## src/rtl/cla_pipelined_adder.sv

```systemverilog
// Pipelined carry-lookahead adder/subtractor: one 4-bit lookahead block per stage,
// block carry registered between stages, single valid/ready stall for the whole pipe.
module cla_pipelined_adder #(
    parameter int WIDTH = 16
) (
    input  logic             clk,
    input  logic             rst,
    input  logic             in_valid,
    output logic             in_ready,
    input  logic [WIDTH-1:0] a,
    input  logic [WIDTH-1:0] b,
    input  logic             c_in,
    input  logic             sub,
    output logic             out_valid,
    input  logic             out_ready,
    output logic [WIDTH-1:0] s,
    output logic             c_out,
    output logic             ovf,
    output logic             zero
);
    localparam int N = WIDTH / 4;

    logic advance;

    assign advance  = !out_valid || out_ready;
    assign in_ready = advance;

    for (genvar k = 0; k < N; k++) begin : g_stage
        logic             src_v;
        logic             src_c;
        logic [WIDTH-1:0] src_a;
        logic [WIDTH-1:0] src_b;
        logic [WIDTH-1:0] src_s;
        logic [3:0]       g;
        logic [3:0]       p;
        logic [3:0]       sum;
        logic [4:0]       cy;
        logic [WIDTH-1:0] nxt_s;
        logic             v_q;
        logic             c_q;
        logic [WIDTH-1:0] s_q;

        if (k == 0) begin : g_src
            // Subtraction folds into an add of ~b with the borrow flipped into a carry.
            assign src_v = in_valid;
            assign src_c = c_in ^ sub;
            assign src_a = a;
            assign src_b = sub ? ~b : b;
            assign src_s = '0;
        end else begin : g_src
            assign src_v = g_stage[k-1].v_q;
            assign src_c = g_stage[k-1].c_q;
            assign src_a = g_stage[k-1].g_ops.a_q;
            assign src_b = g_stage[k-1].g_ops.b_q;
            assign src_s = g_stage[k-1].s_q;
        end

        assign g = src_a[4*k +: 4] & src_b[4*k +: 4];
        assign p = src_a[4*k +: 4] ^ src_b[4*k +: 4];

        assign cy[0] = src_c;
        assign cy[1] = g[0] | (p[0] & cy[0]);
        assign cy[2] = g[1] | (p[1] & g[0]) | (p[1] & p[0] & cy[0]);
        assign cy[3] = g[2] | (p[2] & g[1]) | (p[2] & p[1] & g[0])
                     | (p[2] & p[1] & p[0] & cy[0]);
        assign cy[4] = g[3] | (p[3] & g[2]) | (p[3] & p[2] & g[1])
                     | (p[3] & p[2] & p[1] & g[0]) | ((&p) & cy[0]);
        assign sum   = p ^ cy[3:0];

        always_comb begin
            nxt_s = src_s;
            nxt_s[4*k +: 4] = sum;
        end

        always_ff @(posedge clk) begin
            if (rst) begin
                v_q <= 1'b0;
                c_q <= 1'b0;
                s_q <= '0;
            end else if (advance) begin
                v_q <= src_v;
                c_q <= cy[4];
                s_q <= nxt_s;
            end
        end

        if (k < N - 1) begin : g_ops
            logic [WIDTH-1:0] a_q;
            logic [WIDTH-1:0] b_q;

            always_ff @(posedge clk) begin
                if (rst) begin
                    a_q <= '0;
                    b_q <= '0;
                end else if (advance) begin
                    a_q <= src_a;
                    b_q <= src_b;
                end
            end
        end else begin : g_flags
            logic ovf_q;
            logic zero_q;

            // cy[3] is the carry into the MSB, cy[4] the carry out of it.
            always_ff @(posedge clk) begin
                if (rst) begin
                    ovf_q  <= 1'b0;
                    zero_q <= 1'b0;
                end else if (advance) begin
                    ovf_q  <= cy[4] ^ cy[3];
                    zero_q <= (nxt_s == '0);
                end
            end
        end
    end

    assign out_valid = g_stage[N-1].v_q;
    assign s         = g_stage[N-1].s_q;
    assign c_out     = g_stage[N-1].c_q;
    assign ovf       = g_stage[N-1].g_flags.ovf_q;
    assign zero      = g_stage[N-1].g_flags.zero_q;

endmodule
```

## config.mk

```make
export PLATFORM = ihp-sg13g2
export DESIGN_NAME = cla_pipelined_adder
export DESIGN_NICKNAME = d
export VERILOG_FILES = /design/src/rtl/cla_pipelined_adder.sv
export SDC_FILE = /design/constraint.sdc
export NUM_CORES = 1
export LEC_CHECK = 0
export ABC_AREA = 1
export BUFFER_PORTS_ARGS = -buffer_cell sg13g2_buf_2
export CORE_ASPECT_RATIO = 0.5
export CORE_MARGIN = 22
export CORE_UTILIZATION = 35
export DETAILED_ROUTE_END_ITERATION = 8
export HOLD_SLACK_MARGIN = 0.1
export PLACE_DENSITY = 0.64
export SYNTH_ARGS = -nofsm -noshare
export SYNTH_HDL_FRONTEND = slang
export SYNTH_SLANG_ARGS = --single-unit
```

## constraint.sdc

```tcl
create_clock -name clk -period 1.35 [get_ports clk]
set_clock_uncertainty 0.2 [all_clocks]
set_input_delay 0.27 -clock clk [delete_from_list [all_inputs] [get_ports clk]]
set_output_delay 0.27 -clock clk [all_outputs]
set_load 0.01 [all_outputs]
```

## Word-level counts from Yosys, hierarchy flattened

Index checks and enable logic that the tools add are counted.

- Register bits after elaboration: 146
- Word-level logic and storage cells: 143

- Multiplexer cells: 1
- Bitwise gates (word level): 115
- Reduce and logical (&&, ||, !) cells: 7

Operator list:

| cell | count |
|---|---|
| $and 1x1->1 | 60 |
| $or 1x1->1 | 40 |
| $xor 4x4->4 | 8 |
| $and 4x4->4 | 4 |
| $logic_not 16->1 | 1 |
| $mux 16 | 1 |
| $not 16->16 | 1 |
| $reduce_and 4->1 | 4 |
| $xor 1x1->1 | 2 |
| $logic_not 1->1 | 1 |
| $logic_or 1x1->1 | 1 |

## Logic depth before layout (Yosys ltp)

Gate-level depths: netlist (run 1).

- Word-level depth: 8
- Mapped depth: 11

## Least setup slack after synthesis (run 1)

Ideal clock, no wire load.

- Kind: input -> register
- Start: in sub
- End: reg g_stage[0].s_q[3]
- Setup time: 0.125 ns
- Arrival time: 0.972 ns
- Setup slack: 0.054 ns
- Stages on the path: 8
- Cells stage by stage: buf_16 > xnor2_1 > xnor2_1 > o21ai_1 > nand2_2 > nand3_1 > nand3_1 > a21oi_1

- Cells in the longest elaborated chain, start to end: 7

RTL lines:

| element | RTL line | RTL |
|---|---|---|
| start: declaration | 13 | `input logic sub,` |
| $mux 16 | 48 | `assign src_b = sub ? ~b : b;` |
| $xor 4x4->4 or $and 4x4->4 (tied branches) | 59, 58 |  |
| $and 1x1->1 (on tied branches) | 64, 65 |  |
| $or 1x1->1, or another cell as far along | 64 | `assign cy[3] = g[2] \| (p[2] & g[1]) \| (p[2] & p[1] & g[0])` |
| $or 1x1->1 or $and 1x1->1 (tied branches) | 64, 65 |  |
| $or 1x1->1 | 65 | `\| (p[2] & p[1] & p[0] & cy[0]);` |
| $xor 4x4->4 * | 68 | `assign sum = p ^ cy[3:0];` |
| end signal: assignment | 83 | `s_q <= nxt_s;` |
| end: declaration | 41 | `logic [WIDTH-1:0] s_q;` |

Mark *: on every way between the ends. The rest lies on a longest branch, timed or not.
A chain may end at the register's enable or synchronous reset.

## Worst setup path after layout (run 1)

- Start: reg g_stage[2].g_ops.b_q[12]
- End: reg g_stage[3].s_q[13], in the netlist s[13]

- Cells in the longest elaborated chain, start to end: 4

RTL lines:

| element | RTL line | RTL |
|---|---|---|
| start: declaration | 89 | `logic [WIDTH-1:0] b_q;` |
| start signal: assignment | 97 | `b_q <= src_b;` |
| $xor 4x4->4 | 59 | `assign p = src_a[4*k +: 4] ^ src_b[4*k +: 4];` |
| $and 1x1->1 | 62 | `assign cy[1] = g[0] \| (p[0] & cy[0]);` |
| $or 1x1->1 * | 62 |  |
| $xor 4x4->4 * | 68 |  |
| end signal: assignment | 83 |  |
| end: declaration | 41 |  |

Marked as above.

==> results by group, run 1 <==
Clock network
  • CTS max path bufs: 2
  • CTS H-tree depth: 4
  • Skew-Pair Late Insertion Delay: 300 ps
  • Sink Count: 98
  • Clk pin slew, worst setup/hold paths: 30 ps
  • CTS tree: done
  • Root Buffer: buf_8
  • Cts bufs inserted: 17

Floorplan
  • Well Taps: 0
  • Core ar.: 0.02312 mm²
  • Die height: 153.3 µm
  • # rows: 28
  • Starting Density: 0.3618
  • Die width: 262.6 µm
  • # IOs: 59
  • Die area: 0.04026 mm²

Worst setup path
  • Crit path DAT: 1400 ps
  • Crit path cell chain: xor2_1 > nand2_1 > o21ai_1 > xnor2_1 > buf_1 > buf_1 > buf_1 > buf_1 > buf_1 > buf_1 > a21oi_2
  • RR Startpoint: g_stage[2].g_ops.b_q[12]
  • Most frequent CP cell: buf_1
  • Register-to-Register Path Depth: 11
  • WP buf/inv: 6
  • Worst Path Max Fanout: 2
  • CP endpoint kind: register
  • Crit path max-delay family: buffers and inverters
  • RR Endpoint: s[13]
  • CP required: 1330 ps
  • Slowest stage delay, CP: 190 ps
  • Startpoint Class: register
  • CP max-delay cell: dfrbpq_2
  • Reg2Reg Setup Slack: -70 ps
  • Crit Path Class: register to register

STA
  • Final Slew Violations: 0
  • Hold WS: 95.54 ps
  • PnR worst setup slack: -73.89 ps
  • Min Clock Period, post-route: 1424 ps
  • Worst slew pin tran: 226.6 ps
  • Slew HR: 0.9096
  • # setup viols final: 3
  • Hold Fails Final Rpt: 0
  • Final period util: 1.055
  • Max-fanout violation count: 1
  • Unrepaired setup endpoints after global routing: true
  • Fmax: 0.7023 GHz

Detailed routing
  • Drt total wl: 16020 µm
  • Post-DR wirelength/cell: 20.70 µm
  • WL Metal2: 9078 µm
  • Metal3 WL: 6546 µm
  • Via count: 3947
  • Residual DRC: 0
  • Vias/cell: 5.099
  • Pre-antenna DRT Iters: 4
  • Initial drt markers: 176
  • Routed wl Metal4: 396 µm
  • Routed Antenna Nets: 0

Logic synthesis
  • Synth top area cells: dfrbpq_1, a21oi_1, o21ai_1, xnor2_1, inv_1
  • Most used DFF post-synth: dfrbpq_1
  • Post-synth top cells: a21oi_1, o21ai_1, dfrbpq_1, inv_1, buf_1
  • Top cell type's share of synthesized area: 0.5741
  • Ys Warns: 1
  • Mean Syn Cell Area: 17.00 µm²
  • Post-Synthesis Cells: 492
  • Post-Syn Area: 0.008363 mm²
  • Synthesis-stage register bit count: 98
  • Post-synthesis cell type count: 20
  • Post-synth top area cell: dfrbpq_1
  • Sequential share of the synthesized area: 0.5741

Global route
  • Largest net degree at the start of global routing: 17
  • Total GRT Usage: 0.05417
  • Initial antenna violation count: 0
  • Remaining Overflow, GRT: 0
  • First-pass GRT wire length: 25390 µm
  • Number of global-route vias before repair: 4108

Outcome
  • Run status: finished with violations
  • Failing checks: max-fanout violations, negative setup slack

Place
  • Detail Placement HPWL: 11850 µm
  • Worst slack, placed: -207.3 ps
  • Post-DP Area: 0.01008 mm²
  • Placed Cells: 687
  • RePlAce Congestion: 0.4614
  • Number of port buffers: 58

Cells and area
  • Diodes inserted: 0
  • Final net count: 800
  • Final instance area: 0.01174 mm²
  • Non-Filler Instances: 774
  • Layout filler cell count: 1296
  • Layout cell share with drive strength beyond 1: 0.1628
  • Area growth from synthesis to layout: 40.33%

Hold path
  • Worst Hold Launch: g_stage[0].v_q
  • WHS Endpoint: g_stage[1].v_q
  • Hold WC Path Type: register to register
  • Worst hold stages: 2

Pwr
  • Design Power: 7.645 mW
  • Leak: 795.8 nW
  • Maximum vdd drop: 10.03 mV
  • Cell area power density: 651.4 mW/mm²

Flow run
  • Max-cap violations: 0
## timing repair
| action | in CTS | in global routing |
|---|---|---|
| pin swaps | 5 | 7 |
| hold buffers | 36 | 0 |
| setup buffers | 10 | 12 |
| endpoints found under the hold margin | 33 | 0 |
| gates resized for setup | 4 | 9 |
| setup endpoints to repair | 2 | 11 |
## per-layer routing
layer | up-vias | part of all wire | GRT usage
Metal1 | 2170 | - | -
Metal2 | 1720 | 0.57 | 0.1384
Metal3 | 57 | 0.41 | 0.08345
Metal4 | 0 | 0.025 | 0.001195
Metal5 | - | 0 | 0
## worst max path at each step
stage / start / to / slack (ps) / cells past startpoint
floorplan: sub / g_stage[0].s_q[3] / 50 / 8
global placement: out_ready / zero / -190 / 8
detailed placement: out_ready / zero / -210 / 8
CTS: g_stage[2].g_ops.b_q[12] / zero / -50 / 8
global route: g_stage[2].g_ops.b_q[12] / s[13] / -150 / 11
finish: g_stage[2].g_ops.b_q[12] / s[13] / -70 / 11
## placed cells by master, fill, tap and decap left out, types with 3 or more instances in the layout
cell           instances
nand2_1               23
a21oi_1               99
nor2_1                 6
buf_1                 63
buf_16                17
inv_1                 72
nand2_2                9
o21ai_1              100
dfrbpq_1              94
a21oi_2                3
buf_2                 72
tiehi                 98
nand3_1                7
xor2_1                15
nand4_1                3
xnor2_1               28
dfrbpq_2               4
dlygate4sd3_1         36
buf_8                 15
## sequential cells by signal, indices dropped and copies added, names as in the netlist
name and cells:
g_stage.s_q 24, g_stage.g_ops.b_q 24, g_stage.v_q 3, g_stage.c_q 3, g_stage.g_ops.a_q 24, c_out 1
ovf 1, s 16, zero 1, out_valid 1
## where the power goes
| part | internal (mW) | switching (mW) | total (mW) |
|---|---|---|---|
| Combinational | 0.327 | 0.339 | 0.667 |
| Clock | 1.80 | 0.892 | 2.70 |
| Sequential | 4.20 | 0.0781 | 4.28 |
| Total | 6.33 | 1.31 | 7.64 |
## cell type report
type	count	area (µm²)	share of cell area
Clock inverter	14	76.20	0.006494
Sequential cell	98	4808	0.4097
Inverter	58	315.7	0.02690
Tie cell	98	711.2	0.06061
Multi-Input combinational cell	301	2972	0.2532
Timing Repair Buffer	188	2103	0.1792
Clock buffer	17	749.3	0.06385
## logic make-up (layout without fill, tap and decap cells)
kind of cell | after synthesis | count (layout) | synth area share
buffers and inverters | 92 | 277 | 0.07268
and+or+nand+nor | 56 | 56 | 0.05728
AOI/OAI and AO/OA | 202 | 202 | 0.2204
xor gates and xnor gates | 43 | 43 | 0.07464
other | 1 | 98 | 0.0008679
DFF | 98 | 98 | 0.5741
## metrics by stage
stage,utilization,TNS [ps]
after floorplan,-,0
final,0.5077,-155.7
after CTS,0.5017,-141.1
after global routing,0.5077,-700.3
after detailed placement,0.4359,-2766
after global placement,0.4359,-2285
## tightest hold or removal path, cell delays in order, from the launching register on
cell and delay (ps):
dfrbpq_1 170, inv_1 40, a21oi_1 60
Power figures use the tool's default switching activity.
==> run 2, diff against run 1 <==
--- a/config.mk
+++ b/config.mk
@@ -16,3 +16,4 @@
 export SYNTH_ARGS = -nofsm -noshare
 export SYNTH_HDL_FRONTEND = slang
 export SYNTH_SLANG_ARGS = --single-unit
+export TNS_END_PERCENT = 1
==> run 2 against run 1 <==
- the run still ends with max-fanout violations, negative setup slack unresolved
- register-to-register slack about the same
- non-clock buffer count decreased by 9
- cell area decreased by 0.53%
- clock power about the same
- sequential share of layout area increased by 0.23 points
- setup slack about the same
- via count decreased by 1.2%
- maximum frequency about the same
- combinational power decreased by 1%
- count of clock-buffer cells in the layout unchanged
==> results by group, run 2 (same netlist as run 1, synthesis figures left out) <==
Place
  • Post-DP Area: 0.01008 mm² (unchanged)
  • Detail Placement HPWL: 11850 µm (unchanged)
  • RePlAce Congestion: 0.4614 (unchanged)
  • Number of port buffers: 58 (unchanged)
  • Worst slack, placed: -207.3 ps (unchanged)
  • Placed Cells: 687 (unchanged)

Global route
  • Initial antenna violation count: 0 (unchanged)
  • Largest net degree at the start of global routing: 17 (unchanged)
  • Remaining Overflow, GRT: 0 (unchanged)
  • First-pass GRT wire length: 25390 µm (unchanged)
  • Number of global-route vias before repair: 4108 (unchanged)
  • Total GRT Usage: 0.05417 (unchanged)

STA
  • Final period util: 1.055 (about the same)
  • Max-fanout violation count: 1 (unchanged)
  • Fin Setup TNS: -155.9 ps (-0.2430 ps)
  • Unrepaired setup endpoints after global routing: true
  • Fmax: 0.7024 GHz (about the same)
  • Slew HR: 0.9075 (-0.002132)
  • Min Clock Period, post-route: 1424 ps (-0.1204 ps)
  • Hold WS: 95.55 ps (+0.005500 ps)
  • # setup viols final: 4 (+1)
  • Worst slew pin tran: 232.0 ps (+5.346 ps)
  • Hold Fails Final Rpt: 0 (unchanged)
  • PnR worst setup slack: -73.77 ps (+0.1204 ps)
  • Final Slew Violations: 0 (unchanged)

Detailed routing
  • Initial drt markers: 147 (-16%)
  • Residual DRC: 0 (unchanged)
  • Routed Antenna Nets: 0 (unchanged)
  • Vias/cell: 5.099 (about the same)
  • Pre-antenna DRT Iters: 4 (unchanged)
  • Post-DR wirelength/cell: 20.76 µm (+0.29%)
  • Drt total wl: 15880 µm (-0.87%)
  • Via count: 3901 (-1.2%)

Pwr
  • Design Power: 7.642 mW (about the same)
  • Cell area power density: 654.6 mW/mm² (+0.49%)
  • Leak: 799.3 nW (+0.45%)
  • Maximum vdd drop: 10.03 mV (about the same)

Hold path
  • Worst Hold Launch: g_stage[0].v_q
  • Hold WC Path Type: register to register
  • Worst hold stages: 2 (unchanged)
  • WHS Endpoint: g_stage[1].v_q

Worst setup path
  • RR Startpoint: g_stage[2].g_ops.b_q[12]
  • CP required: 1330 ps (about the same)
  • Crit path from: g_stage[2].g_ops.b_q[12]
  • RR Endpoint: s[13]
  • Crit path DAT: 1400 ps (about the same)
  • Reg2Reg Setup Slack: -70 ps (about the same)
  • Crit Path Class: register to register
  • Register-to-Register Path Depth: 11 (unchanged)
  • Worst Path Max Fanout: 2 (unchanged)
  • CP endpoint kind: register
  • Startpoint Class: register

Clock network
  • Clk pin slew, worst setup/hold paths: 30 ps (about the same)
  • Cts bufs inserted: 17 (unchanged)
  • Sink Count: 98 (unchanged)
  • CTS max path bufs: 2 (unchanged)
  • Skew-Pair Late Insertion Delay: 300 ps (about the same)
  • Root Buffer: buf_8
  • CTS H-tree depth: 4 (unchanged)
  • CTS tree: done

Cells and area
  • Final instance area: 0.01167 mm² (-0.53%)
  • Non-Filler Instances: 765 (-1.2%)
  • Layout filler cell count: 1301 (+0.39%)
  • Regs by FF count: g_stage.g_ops.a_q x24, g_stage.g_ops.b_q x24, g_stage.s_q x24
  • Layout cell share with drive strength beyond 1: 0.1660 (+0.003222)
  • Diodes inserted: 0 (unchanged)
  • Final net count: 791 (-1.1%)
  • Area growth from synthesis to layout: 39.60%
  • Commonest non-fill, non-tap cells in the layout: o21ai_1, a21oi_1, tiehi
  • Final Util: 0.5050 (-0.002668)
  • Most common cell after layout, fill and taps aside: o21ai_1

Outcome
  • Run status: finished with violations
  • Failing checks: max-fanout violations, negative setup slack

Floorplan
  • Die height: 153.3 µm (unchanged)
  • # rows: 28 (unchanged)
  • # IOs: 59 (unchanged)
  • Starting Density: 0.3618 (unchanged)
  • Die area: 0.04026 mm² (unchanged)
  • Core ar.: 0.02312 mm² (unchanged)
  • Well Taps: 0 (unchanged)
  • Die width: 262.6 µm (unchanged)

Flow run
  • Max-cap violations: 0 (unchanged)
-- run 2: area by class of cell --
| class | count | area, µm² | area share |
|---|---|---|---|
| multi-input cells | 301 | 2976 | 0.2549 |
| inverters | 58 | 315.7 | 0.02704 |
| tie cells | 98 | 711.2 | 0.06093 |
| repair buffers | 179 | 2036 | 0.1744 |
| clock inverters | 14 | 76.20 | 0.006528 |
| flip-flops and latches | 98 | 4810 | 0.4120 |
| clock buffers | 17 | 749.3 | 0.06419 |
-- run 2: power breakdown --
part	switching [mW]	internal [mW]
clock	0.896	1.80
sequential	0.0786	4.20
combinational	0.336	0.322
total	1.31	6.33
-- run 2: what timing repair did --
item                                   4_1_cts  5_1_grt
endpoints found under the hold margin       33        0
pin swaps                                    5        6
setup endpoints to repair                    2       11
setup buffers                               10        3
hold buffers                                36        0
gates resized for setup                      4       10
-- run 2: layer usage --
metal	up-vias	global-route usage	wire (µm)
Metal5	-	0	0
Metal4	0	0.001195	316
Metal3	45	0.08345	6530
Metal2	1705	0.1384	9033
Metal1	2151	-	-
-- run 2: critical path, stage by stage (launching register included) --
cell and delay, ps:
dfrbpq_2 190, xor2_1 120, nand2_1 70, o21ai_1 80, xnor2_1 180, buf_1 110, buf_1 60, buf_1 60
buf_1 60, buf_1 60, buf_1 70, a21oi_2 50
-- run 2: how the worst max path moves through the flow --
stage | end | slack [ps] | depth (start not counted)
final | s[13] | -70 | 11
after global routing | s[13] | -150 | 11
after CTS | zero | -50 | 8
after detailed placement | zero | -210 | 8
after global placement | zero | -190 | 8
after floorplan | g_stage[0].s_q[3] | 50 | 8
==> run 3, diff against run 2 <==
--- a/config.mk
+++ b/config.mk
@@ -7,9 +7,10 @@
 export LEC_CHECK = 0
 export ABC_AREA = 1
 export BUFFER_PORTS_ARGS = -buffer_cell sg13g2_buf_2
-export CORE_ASPECT_RATIO = 0.5
+export CORE_ASPECT_RATIO = 0.8
 export CORE_MARGIN = 22
 export CORE_UTILIZATION = 35
+export CTS_CLUSTER_SIZE = 6
 export DETAILED_ROUTE_END_ITERATION = 8
 export HOLD_SLACK_MARGIN = 0.1
 export PLACE_DENSITY = 0.64
==> run 3 against run 2 <==
- the flow finishes with violations (max-fanout violations)
- setup slack gained 130 ps
- clock power is essentially flat
- power shrank 0.41%
- worst hold slack gained 3.8 ps
- global-route usage grew 0.10 points
- via count shrank 1.4%
- critical path depth shrank 2
- wire length shrank 1.1%
- flip-flop and latch count is the same
- sequential share of layout area grew 0.093 points
- register-to-register slack gained 130 ps
- count of clock-buffer cells in the layout is the same
==> results by group, run 3 (same netlist as run 1, synthesis figures left out) <==
Detailed routing
  • Drt total wl: 15700 µm (-1.1%)
  • Vias/cell: 5.017 (-1.6%)
  • Post-DR wirelength/cell: 20.47 µm (-1.4%)
  • Via count: 3848 (-1.4%)
  • Pre-antenna DRT Iters: 4 (unchanged)
  • Routed Antenna Nets: 0 (unchanged)
  • Residual DRC: 0 (unchanged)
  • Initial drt markers: 171 (+16%)

Worst setup path
  • Crit path DAT: 1270 ps (-130 ps)
  • Register-to-Register Path Depth: 9 (-2)
  • CP max-delay cell: dfrbpq_2
  • Crit Path Class: register to register
  • CP required: 1330 ps (about the same)
  • CP endpoint kind: register
  • Startpoint Class: register
  • Crit path cell chain: xor2_1 > nand2_1 > o21ai_1 > nand2_2 > o21ai_1 > xor2_1 > buf_1 > inv_1 > a21oi_1
  • Crit path max-delay family: XOR/XNOR gates
  • WP buf/inv: 2 (-4)
  • Crit. path cell count: 9 (-2)
  • Slowest stage delay, CP: 190 ps (about the same)
  • Worst Path Max Fanout: 2 (unchanged)

STA
  • Max-fanout violation count: 1 (unchanged)
  • Hold Fails Final Rpt: 0 (unchanged)
  • Final Slew Violations: 0 (unchanged)
  • Min Clock Period, post-route: 1298 ps (-125.7 ps)
  • Slew HR: 0.9177 (+0.01020)
  • Worst slew pin tran: 206.4 ps (-25.57 ps)
  • Final period util: 0.9615 (-0.09313)
  • Fmax: 0.7704 GHz (+9.7%)
  • Unrepaired setup endpoints after global routing: true
  • # setup viols final: 0 (-4)

Cells and area
  • Area growth from synthesis to layout: 39.23%
  • Final instance area: 0.01164 mm² (-0.26%)
  • Final net count: 793 (+0.25%)
  • Non-Filler Instances: 767 (+0.26%)
  • Layout cell share with drive strength beyond 1: 0.1551 (-0.01086)
  • Most common cell after layout, fill and taps aside: o21ai_1
  • Regs by FF count: g_stage.g_ops.a_q x24, g_stage.g_ops.b_q x24, g_stage.s_q x24
  • Layout filler cell count: 1360 (+4.5%)
  • Commonest non-fill, non-tap cells in the layout: o21ai_1, a21oi_1, tiehi
  • Diodes inserted: 0 (unchanged)

Place
  • Number of port buffers: 58 (unchanged)
  • Detail Placement HPWL: 12040 µm (+1.6%)
  • RePlAce Congestion: 0.5059 (+9.6%)
  • Post-DP Area: 0.01005 mm² (-0.22%)
  • Placed Cells: 690 (+0.44%)

Outcome
  • Failing checks: max-fanout violations
  • Run status: finished with violations

Clock network
  • Root Buffer: buf_8
  • CTS max path bufs: 2 (unchanged)
  • Sink Count: 98 (unchanged)
  • CTS H-tree depth: 4 (unchanged)
  • Cts bufs inserted: 17 (unchanged)
  • Skew-Pair Late Insertion Delay: 300 ps (about the same)
  • Clk pin slew, worst setup/hold paths: 30 ps (about the same)
  • CTS tree: done

Floorplan
  • Die width: 216.8 µm (-17%)
  • # IOs: 59 (unchanged)
  • Die area: 0.03952 mm² (-1.8%)
  • Well Taps: 0 (unchanged)
  • Core ar.: 0.02345 mm² (+1.4%)
  • Die height: 182.3 µm (+19%)
  • Starting Density: 0.3566 (-0.005151)
  • # rows: 36 (+29%)

Pwr
  • Cell area power density: 653.7 mW/mm² (-0.14%)
  • Pint: 6.321 mW (-0.14%)
  • Clock Power Share: 0.354 (about the same)
  • Switching Fraction: 0.1694 (-0.002184)
  • Leak: 811.9 nW (+1.6%)
  • Reg power frac: 0.563 (+0.003)
  • Logic pwr share: 0.083 (-0.003)
  • P_sw: 1.289 mW (-1.7%)
  • Maximum vdd drop: 14.59 mV (+45%)

Global route
  • Number of global-route vias before repair: 4129 (+0.51%)
  • Largest net degree at the start of global routing: 17 (unchanged)
  • Total GRT Usage: 0.05519 (+0.001019)
  • Initial antenna violation count: 0 (unchanged)
  • First-pass GRT wire length: 25150 µm (-0.94%)
  • Remaining Overflow, GRT: 0 (unchanged)

Hold path
  • Worst hold stages: 2 (unchanged)
  • Hold WC Path Type: register to register

Flow run
  • Max-cap violations: 0 (unchanged)
==> run 3: changes by cell type in the layout (fill, tap and decap cells not counted) <==
cell	delta
buf_1	+7
buf_2	-4
buf_4	+1
buf_8	-3
dfrbpq_1	+1
dfrbpq_2	-1
dlygate4sd3_1	+1
nor2_1	+1
nor2_2	-1
==> run 3: worst paths after layout <==
kind                             from                end  slack [ps]
max          g_stage[2].g_ops.b_q[12]              s[14]          50
min                 g_stage[0].s_q[3]  g_stage[0].s_q[3]         100
max reg2reg  g_stage[2].g_ops.b_q[12]              s[14]          50
min reg2reg         g_stage[0].s_q[3]  g_stage[0].s_q[3]         100
==> run 3: routing by layer <==
layer   vias to the layer above  global-route usage  routed length, µm
Metal1                     2158                   -                  -
Metal2                     1639              0.1368               8823
Metal3                       51             0.08787               6585
Metal4                        0            0.002027                292
Metal5                        -                   0                  0
==> run 3: area by class of cell <==
| type | instances | area, µm² | share of cell area |
|---|---|---|---|
| Tie cell | 98 | 711.2 | 0.06109 |
| Timing Repair Buffer | 181 | 2010 | 0.1727 |
| Multi-Input combinational cell | 301 | 2972 | 0.2553 |
| Sequential cell | 98 | 4808 | 0.4130 |
| Inverter | 58 | 315.7 | 0.02712 |
| Clock inverter | 14 | 76.20 | 0.006545 |
| Clock buffer | 17 | 749.3 | 0.06436 |
==> run 3: per-stage QoR <==
step	setup slack, ps	TNS (ps)	util	hold slack [ps]	power [mW]
2_1_floorplan	53.67	0	-	66.06	4.644
3_3_place_gp	-23.33	-36.78	0.4278	75.17	4.835
3_5_place_dp	-76.00	-1063	0.4287	77.62	4.856
4_1_cts	-0.1320	-0.1320	0.4926	100.5	7.659
5_1_grt	-54.29	-220.7	0.4965	113.4	7.877
6_report	51.95	0	0.4965	99.37	7.611
==> run 3: repair_timing <==
action | CTS | global route
cloned | 0 | 0
hold endpoints to repair | 34 | 0
endpoints found under the setup margin | 1 | 48
setup buffers | 2 | 7
pin swaps | 0 | 6
hold buffers | 37 | 0
gates resized for setup | 4 | 11
==> run 3: power groups by stage <==
| stage | Combinational [mW] | Sequential [mW] | Clock, mW |
|---|---|---|---|
| 6_report | 0.633 | 4.28 | 2.70 |
| 5_1_grt | 0.714 | 4.30 | 2.87 |
| 4_1_cts | 0.625 | 4.28 | 2.75 |
| 3_5_place_dp | 0.540 | 4.32 | 0 |
| 3_3_place_gp | 0.524 | 4.31 | 0 |
| 2_1_floorplan | 0.347 | 4.30 | 0 |
==> run 3: worst min-delay path, cell delays in order, from the launching register on <==
cell and delay (ps):
dfrbpq_1 170, nand2_1 40, a21oi_1 50
